--- config.mk ---
export PLATFORM = asap7
export DESIGN_NAME = char_pixel_renderer
export DESIGN_NICKNAME = d
export VERILOG_FILES = /design/src/rtl/char_pixel_renderer.sv
export SDC_FILE = /design/constraint.sdc
export NUM_CORES = 1
export LEC_CHECK = 0
export BUFFER_PORTS_ARGS = -buffer_cell BUFx2_ASAP7_75t_R
export CAP_MARGIN = 20
export CORE_ASPECT_RATIO = 1.2
export CORE_UTILIZATION = 45
export CORNER = BC
export CTS_BUF_LIST = BUFx16f_ASAP7_75t_R
export DETAILED_ROUTE_END_ITERATION = 10
export GPL_ROUTABILITY_DRIVEN = 0
export PLACE_DENSITY = 0.71
export RECOVER_POWER = 25
export SYNTH_ARGS = -nofsm -noshare
export SYNTH_HDL_FRONTEND = slang
export SYNTH_SLANG_ARGS = --single-unit
--- constraint.sdc ---
# times in ps, capacitances in fF
create_clock -name clk -period 330 [get_ports clk]
set_clock_uncertainty 20 [all_clocks]
set_input_delay 33 -clock clk [delete_from_list [all_inputs] [get_ports clk]]
set_output_delay 33 -clock clk [all_outputs]
set_load 5 [all_outputs]
--- src/rtl/char_pixel_renderer.sv ---
// Character-to-pixel renderer: fetches characters, looks up glyph rows in a font ROM, streams AXI4-Stream pixels.
// Optional macro CHAR_PIXEL_RENDERER_SPACING_EN appends one background pixel to every glyph cell.
`timescale 1ns/1ps
module char_pixel_renderer #(
    parameter int FONT_WIDTH        = 5,
    parameter int FONT_HEIGHT       = 8,
    parameter int CHAR_IMAGE_WIDTH  = 80,
    parameter int CHAR_IMAGE_HEIGHT = 34,
    parameter int PIXEL_WIDTH       = 24,
    parameter int FONT_ADDR_WIDTH   = 8 + $clog2(FONT_HEIGHT)
) (
    input  logic                       clk,
    input  logic                       rst,
    input  logic                       i_start_frame_stb,
    output logic                       o_read_frame_stb,
    output logic                       o_char_req_en,
    input  logic                       i_char_rdy,
    input  logic [7:0]                 i_char,
    output logic [FONT_ADDR_WIDTH-1:0] o_font_addr,
    input  logic [FONT_WIDTH-1:0]      i_font_data,
    input  logic [PIXEL_WIDTH-1:0]     i_fg_color,
    input  logic [PIXEL_WIDTH-1:0]     i_bg_color,
    output logic [PIXEL_WIDTH-1:0]     o_axis_tdata,
    output logic                       o_axis_tvalid,
    input  logic                       i_axis_tready,
    output logic                       o_axis_tuser,
    output logic                       o_axis_tlast,
    output logic                       o_busy,
    output logic                       o_frame_done_stb
);

`ifdef CHAR_PIXEL_RENDERER_SPACING_EN
    localparam int CELL_W = FONT_WIDTH + 1;
`else
    localparam int CELL_W = FONT_WIDTH;
`endif
    localparam int PIX_W  = $clog2(CELL_W + 1);
    localparam int COL_W  = (CHAR_IMAGE_WIDTH > 1)  ? $clog2(CHAR_IMAGE_WIDTH)  : 1;
    localparam int ROW_W  = (FONT_HEIGHT > 1)       ? $clog2(FONT_HEIGHT)       : 1;
    localparam int LINE_W = (CHAR_IMAGE_HEIGHT > 1) ? $clog2(CHAR_IMAGE_HEIGHT) : 1;

    localparam logic [PIX_W-1:0]  PIX_LAST  = PIX_W'(CELL_W - 1);
    localparam logic [COL_W-1:0]  COL_LAST  = COL_W'(CHAR_IMAGE_WIDTH - 1);
    localparam logic [ROW_W-1:0]  ROW_LAST  = ROW_W'(FONT_HEIGHT - 1);
    localparam logic [LINE_W-1:0] LINE_LAST = LINE_W'(CHAR_IMAGE_HEIGHT - 1);

    typedef enum logic [2:0] {
        S_IDLE,
        S_REQ_CHAR,
        S_FONT_WAIT,
        S_FONT_LATCH,
        S_EMIT
    } state_t;

    state_t                     r_state;
    state_t                     w_next;
    logic                       r_read_frame_stb;
    logic                       r_char_req_en;
    logic [FONT_ADDR_WIDTH-1:0] r_font_addr;
    logic [FONT_WIDTH-1:0]      r_shift;
    logic [PIX_W-1:0]           r_pix_cnt;
    logic [COL_W-1:0]           r_col;
    logic [ROW_W-1:0]           r_font_row;
    logic [LINE_W-1:0]          r_line;
    logic                       r_sof;
    logic                       r_tvalid;
    logic                       r_done_stb;

    logic w_accept;
    logic w_pix_last;
    logic w_cell_end;
    logic w_col_last;
    logic w_row_last;
    logic w_line_last;
    logic w_frame_end;
    logic w_pix_set;

    assign w_accept    = r_tvalid & i_axis_tready;
    assign w_pix_last  = (r_pix_cnt == PIX_LAST);
    assign w_cell_end  = w_accept & w_pix_last;
    assign w_col_last  = (r_col == COL_LAST);
    assign w_row_last  = (r_font_row == ROW_LAST);
    assign w_line_last = (r_line == LINE_LAST);
    assign w_frame_end = w_cell_end & w_col_last & w_row_last & w_line_last;

`ifdef CHAR_PIXEL_RENDERER_SPACING_EN
    // The trailing spacing pixel is background regardless of what the shifter holds.
    assign w_pix_set = r_shift[FONT_WIDTH-1] & (r_pix_cnt != PIX_W'(FONT_WIDTH));
`else
    assign w_pix_set = r_shift[FONT_WIDTH-1];
`endif

    always_ff @(posedge clk) begin
        if (rst) begin
            r_state <= S_IDLE;
        end else begin
            r_state <= w_next;
        end
    end

    always_comb begin
        w_next = r_state;
        case (r_state)
            S_IDLE:       if (i_start_frame_stb) w_next = S_REQ_CHAR;
            S_REQ_CHAR:   if (i_char_rdy) w_next = S_FONT_WAIT;
            S_FONT_WAIT:  w_next = S_FONT_LATCH;
            S_FONT_LATCH: w_next = S_EMIT;
            S_EMIT:       if (w_cell_end) w_next = w_frame_end ? S_IDLE : S_REQ_CHAR;
            default:      w_next = S_IDLE;
        endcase
    end

    always_ff @(posedge clk) begin
        if (rst) begin
            r_read_frame_stb <= 1'b0;
            r_char_req_en    <= 1'b0;
            r_font_addr      <= '0;
            r_shift          <= '0;
            r_pix_cnt        <= '0;
            r_col            <= '0;
            r_font_row       <= '0;
            r_line           <= '0;
            r_sof            <= 1'b0;
            r_tvalid         <= 1'b0;
            r_done_stb       <= 1'b0;
        end else begin
            r_read_frame_stb <= 1'b0;
            r_done_stb       <= 1'b0;
            case (r_state)
                S_IDLE: begin
                    if (i_start_frame_stb) begin
                        r_read_frame_stb <= 1'b1;
                        r_char_req_en    <= 1'b1;
                        r_col            <= '0;
                        r_font_row       <= '0;
                        r_line           <= '0;
                        r_sof            <= 1'b1;
                    end
                end
                S_REQ_CHAR: begin
                    // Request stays up until the buffer answers, then drops on that edge to avoid a second fetch.
                    if (i_char_rdy) begin
                        r_char_req_en <= 1'b0;
                        r_font_addr   <= FONT_ADDR_WIDTH'({i_char, r_font_row});
                    end
                end
                S_FONT_LATCH: begin
                    r_shift   <= i_font_data;
                    r_pix_cnt <= '0;
                    r_tvalid  <= 1'b1;
                end
                S_EMIT: begin
                    if (w_accept) begin
                        r_shift   <= r_shift << 1;
                        r_pix_cnt <= r_pix_cnt + PIX_W'(1);
                        r_sof     <= 1'b0;
                    end
                    if (w_cell_end) begin
                        r_tvalid <= 1'b0;
                        if (w_col_last) begin
                            r_col <= '0;
                            if (w_row_last) begin
                                r_font_row <= '0;
                                r_line     <= w_line_last ? '0 : r_line + LINE_W'(1);
                            end else begin
                                r_font_row <= r_font_row + ROW_W'(1);
                            end
                        end else begin
                            r_col <= r_col + COL_W'(1);
                        end
                        if (w_frame_end) begin
                            r_done_stb <= 1'b1;
                        end else begin
                            r_char_req_en <= 1'b1;
                        end
                    end
                end
                default: ;
            endcase
        end
    end

    assign o_read_frame_stb = r_read_frame_stb;
    assign o_char_req_en    = r_char_req_en;
    assign o_font_addr      = r_font_addr;
    assign o_axis_tvalid    = r_tvalid;
    assign o_axis_tdata     = r_tvalid ? (w_pix_set ? i_fg_color : i_bg_color) : '0;
    assign o_axis_tuser     = r_sof & r_tvalid;
    assign o_axis_tlast     = r_tvalid & w_col_last & w_pix_last;
    assign o_busy           = (r_state != S_IDLE);
    assign o_frame_done_stb = r_done_stb;

endmodule

### After elaboration in Yosys (flattened, before gate mapping)

Cells that the tools add are included.

* bitwise gates (word level): 11
* equal/unequal tests: 15
* $add $sub $neg: 4
* muxes and demuxes: 37
* reduce and logical (&&, ||, !) cells: 16

Operators by type and width (count)
* 24-bit two-way mux: 2
* 6-bit two-way mux: 5
* 3-bit two-way mux: 8
* 7-bit two-way mux: 3
* 3-bit case mux with 5 select lines: 1
* 2-bit != test (second input constant): 7
* 7-bit case mux with 2 select lines: 1
* 3-bit case mux with 2 select lines: 2
* 6-bit case mux with 2 select lines: 1
* 5-bit case mux with 2 select lines: 1
* 5-bit AND reduction: 2
* 3-bit == test (second input constant): 3
* 1-bit two-way mux: 9
* 3-bit AND reduction: 3
* 1-bit bitwise AND: 8
* 7-bit by 1-bit adder with 7-bit output (second input constant): 1
* 7-bit == test (second input constant): 1
* 3-bit by 1-bit adder with 3-bit output (second input constant): 2
* 6-bit by 1-bit adder with 6-bit output (second input constant): 1
* 3-bit by 2-bit == test with 1-bit output (second input constant): 2
* 6-bit == test (second input constant): 1
* 2-bit AND reduction: 3
* 3-bit nonzero test: 2
* 5-bit two-way mux: 1
* other kinds (9): 13

* word-level logic and storage cells: 95
* bits of input ports: 66
* flip-flop bits (word level): 43
* output and inout port bits: 42

### Depth between registers and ports, before layout

Gate-level depths: netlist of the first run.

* depth in word-level cells: 8
* gate-level depth with buffers: 8
* depth with buffers taken out: 5

### Worst setup path before layout of the first run

Ideal clock, no wire load.

* kind: register -> register
* start: register r_col[0]
* end: register r_line[5]
* setup slack: 91.2 ps
* required time: 304.2 ps
* clock period less this slack: 238.8 ps
* path buffers: 1
* cell stages (with the launch flop): 7
* arrival time: 213.0 ps
* cell sequence: DFFHQNx1 > OR4x1 > OR5x2 > OA21x2 > BUFx6f > OR5x1 > AND4x2

* word-level cells in the longest chain between the ends: 3

Ends and longest elaborated chain
* start: declaration: line 62 `logic [COL_W-1:0] r_col;`
* start signal: assignment: line 169 `r_col <= r_col + COL_W'(1);`
* 7-bit == test: line 81 `assign w_col_last = (r_col == COL_LAST);`
* 2-bit != test (no line)
* 5-bit AND reduction (no line)
* end signal: assignment: line 164 `r_line <= w_line_last ? '0 : r_line + LINE_W'(1);`
* end: declaration: line 64 `logic [LINE_W-1:0] r_line;`

Every way passes these cells.
A chain may end at the register's enable or synchronous reset.

### Worst setup path in the final report of the first run

* start: register r_state[1]
* end: register r_font_row[0]

* word-level cells in the longest chain between the ends: 3

Ends and longest elaborated chain
* start: declaration: line 55 `state_t r_state;`
* start signal: assignment: line 97 `r_state <= w_next;`
* 3-bit == test or 3-bit zero test (tied branches): line 129 `case (r_state)`
* 2-bit != test (no line) or 2-bit nonzero test (tied branches)
* 4-bit AND reduction (no line)
* end signal: assignment: line 166 `r_font_row <= r_font_row + ROW_W'(1);`
* end: declaration: line 63 `logic [ROW_W-1:0] r_font_row;`

Parallel ways exist; a longest one is shown, timed or not.

==> metrics.txt, run 1 <==
Syn. warnings=1; ANT nets after route=0; CP arrival=259 ps; Fmax=3.86 GHz; main combinational cell family by area after synthesis=simple AND/OR/NAND/NOR gates; top-count cell post-synth=AND2x2; Reg clk slew, reported paths=10 ps; area leader, netlist=DFFHQNx1; CP Class=reg -> reg; status=finished clean; num rows=37; Compound-Gate Fraction of Synth Area=0.286; cells after synthesis=334; Final Hold Fails=0; hpwl dp=659 um; Setup Viol. Count Final=0; Skew-Pair Late Insertion Delay=33 ps; hold depth=2; sequential area share after synthesis=0.321; first-pass GRT wire length=1370 um; Pre-antenna DRT Iters=2; CP Capture Type=flop; M3 routed wirelength=384 um; clock buffer count from CTS=5; CP required=330 ps; setup TNS=0 ps; final WL=865 um; Async S/R FF share, synth=0; min cycle time layout=259 ps; FF+latch area=12.5 um2; die width=10.5 um; Power Density=11000 nW/um2; Commonest cells post-synth=AND2x2, DFFHQNx1, AO21x1, INVx1, NAND2x1; number of synthesized register bits=43; I/O pins=108; Max clock buf depth=2; gr ovfl total=0; clock sink total=43; DR WL/cell=1.71 um; Max IR drop VDD=3620 uV; post-synthesis xor/xnor area fraction=0.00411; slew margin rel.=0.647; Area contributors post-synth=DFFHQNx1, AND2x2, AO21x1; Hold Crit Class=in -> reg; Root Buffer=BUFx16f; Finished Layout Cells=506; core area=84.2 um2; CTS H-Tree Depth=2; pin count of the biggest net entering global routing=26; IO buf count=107; WL M2=321 um; Setup Fix Bufs, Post-CTS=0; final slew viol count=0; Max Cap Viol=0; DRT iter0 DRCs=125; post-synth top area share=0.321; Hold Crit Start=i_char[7]; adder-cell share of the synthesized area=0; top layer in use=M5; M4 wire length=93 um; via count=3291; Layout Nets=497; vias in the first global route=2947; reg-to-reg critical path startpoint=r_state[1]; crit-path max FO=17; post-synth cell types=29; simple logic cell fraction of the synthesized area=0.306; Avg Cell Area, Syn=0.117 um2; multi-input logic area=23.3 um2; Synth Flop Type=DFFHQNx1; fillcell total=493; CTS tree=built; Die Y=12.2 um; placed cell count=497; area delta synth->final=27.6%; Synth Cell Area=39.0 um2; crit start category=flop; unrepaired setup endpoints after global routing=no; ratio of cells with drive above 1 in the final layout=0.514; Pleak=0.0321 uW; Critical Path Source=r_state[1]; fin crit share=0.786; Post-Syn Nets=400; die area=128 um2; Ant. Diodes=0; Register-to-Register Path Depth=5; drc violations=0; drt via density=6.50; GRT Util Overall=0.0809; actual slew at the worst max-slew pin=113 ps; Initial Utilization=0.464
==> power by group <==
part	internal (uW)	switching (uW)
Combinational	50.4	47.3
Clock	145	91.5
Sequential	208	6.00
==> worst paths after layout <==
kind / slack (ps) / end
max: 71 / r_font_row[0]
min reg2reg: 20 / r_shift[1]
max reg2reg: 71 / r_font_row[0]
min: 0.5 / o_font_addr[10]
==> routing by layer <==
layer,vias to the layer above,track usage
M3,201,0.156
M5,0,0.0351
M6,0,0
M4,69,0.0293
M1,1338,-
M2,1683,0.177
M7,-,0
==> cell usage in the layout (no fill, tap or decap), types with 2 or more instances in the layout <==
master	synthesis	layout
NAND2x1	24	24
AND2x2	53	53
AND4x1	3	3
AO21x1	39	39
BUFx3	0	2
AND3x1	10	10
NOR2x1	7	7
OR3x1	10	10
AND5x1	2	2
OA21x2	13	13
DFFHQNx1	43	43
OR5x1	4	4
BUFx16f	0	5
BUFx2	21	110
OAI21x1	9	9
INVx1	36	36
OA211x2	21	21
AOI21x1	9	9
AOI211x1	5	5
OR4x1	7	7
OR4x2	2	2
OA31x2	2	2
INVx3	0	2
OR2x2	6	6
==> registers in the layout, indices dropped and copies added, names as in the netlist <==
signal	cells
o_read_frame_stb	1
r_line	6
r_shift	5
o_frame_done_stb	1
r_state	3
o_char_req_en	1
r_font_row	3
r_col	7
o_font_addr	11
o_axis_tvalid	1
r_sof	1
r_pix_cnt	3
==> area by class of cell <==
class                      instances  area share
multi-input combinational        233       0.467
sequential                        43       0.252
timing repair buffer             112       0.164
tap                               74      0.0433
clock buffer                       5      0.0322
inverter                          36      0.0316
clock inverter                     3     0.00995
==> timing repair <==
action,in CTS,in global routing
resized for setup,0,0
hold endpoints to repair,1,0
hold buffers,1,0
==> metrics by stage <==
stage                     setup WS (ps)  cell area (um2)  total power, uW   util  hold slack [ps]
final                              70.7             49.8              548  0.592            0.509
after global placement             78.3             47.7              316  0.567             19.4
after floorplan                    91.2             39.0              289      -             13.8
after detailed placement           75.5             47.7              317  0.567             19.4
after CTS                          74.6             49.8              550  0.592            0.924
after global routing               62.4             49.8              560  0.592            0.109
==> worst max-delay path, cell delays in order, from the launching register on <==
cell and delay [ps]:
DFFHQNx1 54, NAND2x1 31, NOR2x1 46, AO21x1 49
OR4x1 33, AOI21x1 8
==> kinds of logic after synthesis <==
family,after synthesis
simple gates,131
buf+inv,58
flops,43
xor+xnor,1
compound gates,101
No activity file was read; power rests on OpenSTA's default activity.
==> run 2: changes to the inputs <==
--- a/config.mk
+++ b/config.mk
@@ -5,6 +5,7 @@
 export SDC_FILE = /design/constraint.sdc
 export NUM_CORES = 1
 export LEC_CHECK = 0
+export ABC_AREA = 1
 export BUFFER_PORTS_ARGS = -buffer_cell BUFx2_ASAP7_75t_R
 export CAP_MARGIN = 20
 export CORE_ASPECT_RATIO = 1.2
==> constraint.sdc (replaced) <==
# times in ps, capacitances in fF
create_clock -name clk -period 240 [get_ports clk]
set_clock_uncertainty 20 [all_clocks]
set_input_delay 24 -clock clk [delete_from_list [all_inputs] [get_ports clk]]
set_output_delay 24 -clock clk [all_outputs]
set_load 5 [all_outputs]
==> run 2 against run 1 <==
Net effect: largest power group is now sequential cells; core utilization about the same; via count shrank 3.8%; synthesized cell count rose by 1.5%; synthesized area rose by 4.6%; die area rose by 3.7%; global-route usage fell by 0.097 points; setup slack worse by 58 ps; critical path depth is the same; flip-flop and latch count unchanged; critical endpoint is now o_axis_tdata[11]; register-to-register slack worse by 40 ps; wire length grew 0.23%; non-clock buffer count increased by 13.
==> metrics.txt, run 2 <==
status=finished clean (unchanged); Die Y=12.4 um (was 12.2 um); Register-to-Register Path Depth=7 (was 5); Fmax=4.40 GHz; CP required=196 ps (was 330 ps); first-pass GRT wire length=1370 um (about the same); hold depth=3 (was 2); ratio of cells with drive above 1 in the final layout=0.518 (was 0.514); Hold Crit Class=in -> reg (unchanged); CTS tree=built (unchanged); post-synth top area share=0.307 (was 0.321); final WL=867 um (was 865 um); Syn. warnings=1 (unchanged); drt via density=5.95 (was 6.50); Synth Cell Area=40.8 um2 (was 39.0 um2); die area=133 um2 (was 128 um2); commonest cells after routing, fill and taps aside=BUFx2, OA21x2, NAND2x1 (was BUFx2, AND2x2, DFFHQNx1); crit start category=flop (unchanged); I/O pins=108 (unchanged); multi-input logic area=24.7 um2 (was 23.3 um2); unrepaired setup endpoints after global routing=no (unchanged); Async S/R FF share, synth=0 (unchanged); simple logic cell fraction of the synthesized area=0.287 (was 0.306); DR WL/cell=1.63 um (was 1.71 um); CP Capture Type=primary output (was flop); FF+latch area=12.5 um2 (unchanged); pin count of the biggest net entering global routing=26 (unchanged); DRT iter0 DRCs=48 (was 125); top-count cell post-synth=OA21x2 (was AND2x2); Ant. Diodes=0 (unchanged); drc violations=0 (unchanged); CTS H-Tree Depth=2 (unchanged); Area contributors post-synth=DFFHQNx1, OA21x2, NAND2x1 (was DFFHQNx1, AND2x2, AO21x1); min cycle time layout=227 ps; Max IR drop VDD=5880 uV (was 3620 uV); vias in the first global route=3002 (was 2947); final slew viol count=0 (unchanged); GRT Util Overall=0.0800 (was 0.0809); die width=10.7 um (was 10.5 um); Reg clk slew, reported paths=9 ps (was 10 ps); commonest non-fill, non-tap cell in the layout=BUFx2 (unchanged); hold_ws=0.944 ps (was 0.509 ps); Setup Viol. Count Final=0 (unchanged); Initial Utilization=0.461 (was 0.464); Max clock buf depth=2 (unchanged); cts repair resizes=0 (unchanged); post-synthesis xor/xnor area fraction=0.0118 (was 0.00411); IO buf count=107 (unchanged); Synth Flop Type=DFFHQNx1 (unchanged); Compound-Gate Fraction of Synth Area=0.310 (was 0.286); sequential area share after synthesis=0.307 (was 0.321); Pre-antenna DRT Iters=3 (was 2); Layout Nets=521 (was 497); actual slew at the worst max-slew pin=116 ps (was 113 ps); fin crit share=0.946; num rows=38 (was 37); area delta synth->final=28.6% (was 27.6%); cells after synthesis=339 (was 334); CP arrival=183 ps (was 259 ps); setup TNS=0 ps (unchanged); number of synthesized register bits=43 (unchanged); Avg Cell Area, Syn=0.120 um2 (was 0.117 um2); clock buffer count from CTS=5 (unchanged); gr ovfl total=0 (unchanged); Pleak=0.0345 uW (was 0.0321 uW); Max Cap Viol=0 (unchanged); fillcell total=486 (was 493); Skew-Pair Late Insertion Delay=32 ps (was 33 ps); clock sink total=43 (unchanged); core area=88.6 um2 (was 84.2 um2); Commonest cells post-synth=OA21x2, NAND2x1, DFFHQNx1, INVx1, NOR2x1 (was AND2x2, DFFHQNx1, AO21x1, INVx1, NAND2x1); adder-cell share of the synthesized area=0 (unchanged); CP Class=reg -> out (was reg -> reg); area leader, netlist=DFFHQNx1 (unchanged); Final Hold Fails=0 (unchanged); slew margin rel.=0.637 (was 0.647); crit-path max FO=25 (was 17); Root Buffer=BUFx16f (unchanged); Post-Syn Nets=405 (was 400); hpwl dp=706 um (was 659 um); Power Density=17900 nW/um2 (was 11000 nW/um2); via count=3165 (was 3291); max reg flops=11 (unchanged); post-synth cell types=31 (was 29); ANT nets after route=0 (unchanged); main combinational cell family by area after synthesis=compound AO/OA/AOI/OAI gates (was simple AND/OR/NAND/NOR gates)
[run 2: cell type report]
class | count | share of cell area
clock buffer | 5 | 0.0305
clock inverter | 3 | 0.00305
inverter | 44 | 0.0383
multi-input combinational | 236 | 0.471
sequential | 43 | 0.239
tap | 76 | 0.0422
timing repair buffer | 125 | 0.176
[run 2: routing by layer]
layer | wire (um) | global-route usage | vias up
M1 | - | - | 1344
M2 | 319 | 0.171 | 1615
M3 | 404 | 0.163 | 167
M4 | 108 | 0.0270 | 39
M5 | 35 | 0.0281 | 0
M6 | 0 | 0 | 0
M7 | 0 | 0 | -
[run 2: report_power, final]
| group | switching, uW | internal [uW] | leakage (uW) |
|---|---|---|---|
| combinational | 178 | 131 | 0.0258 |
| sequential | 17.8 | 311 | 0.00705 |
| clock | 110 | 193 | 0.00171 |
| total | 305 | 635 | 0.0345 |
[run 2: logic make-up after synthesis]
family	after synthesis
XOR/XNOR	3
buffers and inverters	60
flip-flops	43
AND/OR/NAND/NOR	115
AO/OA/AOI/OAI	118
[run 2: worst max-delay path: stages (launching register included)]
cell      delay, ps
DFFHQNx1         50
INVx2            12
BUFx3            29
OA21x2           21
OA21x2           15
BUFx2            20
[run 2: timing repair]
item | CTS | global route
setup buffers | 0 | 0
hold buffers | 9 | 0
endpoints found under the hold margin | 10 | 0
[run 2: worst paths after layout]
check | start | end | slack (ps)
worst max-delay path | o_axis_tvalid | o_axis_tdata[11] | 13
worst min-delay path | i_font_data[0] | r_shift[0] | 0.9
worst max register to register | r_state[2] | r_line[2] | 31
worst min register to register | r_font_row[2] | r_font_row[2] | 17
[run 2: metrics by stage]
stage	util	cells	worst slack [ps]	power [uW]	instance area, um2
floorplan	-	339	35.3	580	40.8
global placement	0.567	515	31.8	642	50.2
detailed placement	0.567	515	29.1	643	50.2
CTS	0.594	532	12.9	947	52.6
global route	0.592	532	7.22	965	52.5
finish	0.592	532	13.0	940	52.5
==> run 3: changes to the inputs <==
--- a/config.mk
+++ b/config.mk
@@ -8,7 +8,6 @@
 export ABC_AREA = 1
 export BUFFER_PORTS_ARGS = -buffer_cell BUFx2_ASAP7_75t_R
 export CAP_MARGIN = 20
-export CORE_ASPECT_RATIO = 1.2
 export CORE_UTILIZATION = 45
 export CORNER = BC
 export CTS_BUF_LIST = BUFx16f_ASAP7_75t_R
==> run 3 against run 2 <==
Net effect: first-iteration DRC count down 2.1%; cell area down 0.33%; maximum frequency down 1.6%; register-to-register slack worse by 11 ps; setup slack worse by 3.6 ps; critical endpoint is now o_axis_tdata[8]; largest power group unchanged.
==> metrics.txt, run 3 (synthesis gave the netlist of run 2 again) <==
max reg flops=11 (unchanged); Seq pwr share=0.350 (was 0.349); Initial Utilization=0.471 (was 0.461); multi-input logic area=24.7 um2 (unchanged); Max IR drop VDD=5370 uV (was 5880 uV); drc violations=0 (unchanged); Worst Setup Slack, final=9.36 ps (was 13.0 ps); ANT nets after route=0 (unchanged); slew margin rel.=0.638 (was 0.637); slowest CP cell=DFFHQNx1 (unchanged); die width=11.5 um (was 10.7 um); cts repair resizes=0 (unchanged); I/O pins=108 (unchanged); Layout Nets=521 (unchanged); Worst path max stage delay=52 ps (was 50 ps); CP Capture Type=primary output (unchanged); FF+latch area=12.5 um2 (unchanged); CP arrival=187 ps (was 183 ps); CTS tree=built (unchanged); die area=133 um2 (about the same); # hold bufs at CTS=10 (was 9); gr ovfl total=0 (unchanged); Critical path destination=o_axis_tdata[8] (was o_axis_tdata[11]); Comb pwr share=0.320 (was 0.329); Max Cap Viol=0 (unchanged); clock buffer count from CTS=5 (unchanged); CP most frequent cell=OA21x2 (unchanged); reg2reg end=r_line[4] (was r_line[2]); Finished Layout Cells=524 (was 532); Max clock buf depth=2 (unchanged); min cycle time layout=231 ps (was 227 ps); via count=3236 (was 3165); worst path cell trace=INVx2 -> BUFx3 -> OA21x2 -> OA21x2 -> BUFx2 (unchanged); fillcell total=502 (was 486); placed cell count=506 (was 515); P_sw=314 uW (was 305 uW); first-pass GRT wire length=1440 um (was 1370 um); IO buf count=107 (unchanged); unrepaired setup endpoints after global routing=no (unchanged); status=finished clean (unchanged); actual slew at the worst max-slew pin=116 ps (about the same); ratio of cells with drive above 1 in the final layout=0.520 (was 0.518); Skew-Pair Late Insertion Delay=32 ps (about the same); Cell Int Power=636 uW (was 635 uW); setup TNS=0 ps (unchanged); Power Density=18100 nW/um2 (was 17900 nW/um2); DR WL/cell=1.68 um (was 1.63 um); Final Hold Fails=0 (unchanged); drt via density=6.18 (was 5.95); core area=86.8 um2 (was 88.6 um2); switching portion of total power=0.331 (was 0.325); CTS H-Tree Depth=2 (unchanged); Root Buffer=BUFx16f (unchanged); area delta synth->final=28.2% (was 28.6%); reg-to-reg critical path startpoint=r_state[2] (unchanged); Register-to-Register Path Depth=7 (unchanged); hpwl dp=690 um (was 706 um); Pre-antenna DRT Iters=4 (was 3); commonest cells after routing, fill and taps aside=BUFx2, OA21x2, NAND2x1 (unchanged); final WL=882 um (was 867 um); num rows=34 (was 38); Hold Crit Class=in -> reg (unchanged); DRT iter0 DRCs=47 (was 48); GRT Util Overall=0.0818 (was 0.0800); vias in the first global route=3068 (was 3002); Setup Viol. Count Final=0 (unchanged); commonest non-fill, non-tap cell in the layout=BUFx2 (unchanged); Fmax=4.34 GHz (was 4.40 GHz); Pleak=0.0345 uW (about the same); CP required=196 ps (about the same); crit start category=flop (unchanged); Reg clk slew, reported paths=9 ps (about the same); Die Y=11.5 um (was 12.4 um); CP Class=reg -> out (unchanged); fin crit share=0.961 (was 0.946); pre-CTS WS=16.7 ps (was 29.1 ps); clock sink total=43 (unchanged); final slew viol count=0 (unchanged); Ant. Diodes=0 (unchanged); power share of the clock group=0.330 (was 0.322); Critical Path Source=o_axis_tvalid (unchanged); pin count of the biggest net entering global routing=26 (unchanged); Worst R2R Setup Slack=20 ps (was 31 ps); crit-path max FO=25 (unchanged); Setup Fix Bufs, Post-CTS=0 (unchanged)
run 3: changes by cell type in the layout (fill, tap and decap cells not counted):
cell and change:
BUFx2 +1, INVx2 -1, INVx1 -1, INVx3 +1, BUFx3 -1, INVx5 +1
run 3: per-stage QoR:
stage          area, um2  utilization  power (uW)  hold WS (ps)
2_1_floorplan       40.8            -         580          13.1
3_3_place_gp        49.9        0.575         640          16.0
3_5_place_dp        49.9        0.575         642          16.5
4_1_cts             52.5        0.605         956         0.376
5_1_grt             52.3        0.603         976          1.80
6_report            52.3        0.603         950         0.787
run 3: how the worst min path moves through the flow:
stage	start	to	depth (start not counted)
2_1_floorplan	i_start_frame_stb	o_read_frame_stb	2
3_3_place_gp	o_char_req_en	o_char_req_en	1
3_5_place_dp	o_char_req_en	o_char_req_en	1
4_1_cts	i_char_rdy	r_state[1]	4
5_1_grt	i_font_data[4]	r_shift[4]	3
6_report	i_char_rdy	r_state[1]	4
run 3: final cells by class:
| class | count | share of cell area |
|---|---|---|
| clock buffer | 5 | 0.0306 |
| timing repair buffer | 125 | 0.176 |
| inverter | 44 | 0.0384 |
| sequential | 43 | 0.240 |
| clock inverter | 3 | 0.00446 |
| tap | 68 | 0.0379 |
| multi-input combinational | 236 | 0.473 |
run 3: critical path, delay by kind of cell (launching register included):
kind	cells	cell delay, ps
buffers and inverters	3	60
AOI/OAI and AO/OA	2	37
DFF	1	52
run 3: routing by layer:
| layer | routed length [um] | GRT usage | vias up | part of all wire |
|---|---|---|---|---|
| M6 | 0 | 0 | 0 | 0 |
| M1 | - | - | 1344 | - |
| M3 | 401 | 0.154 | 181 | 0.45 |
| M5 | 33 | 0.0281 | 0 | 0.037 |
| M7 | 0 | 0 | - | 0 |
| M2 | 355 | 0.195 | 1675 | 0.40 |
| M4 | 91 | 0.0230 | 36 | 0.10 |
run 3: power groups by stage:
stage / combinational, uW / sequential, uW / clock [uW]
CTS: 306 / 334 / 316
global route: 318 / 333 / 325
floorplan: 245 / 334 / 0
global placement: 300 / 341 / 0
detailed placement: 301 / 341 / 0
finish: 304 / 332 / 313
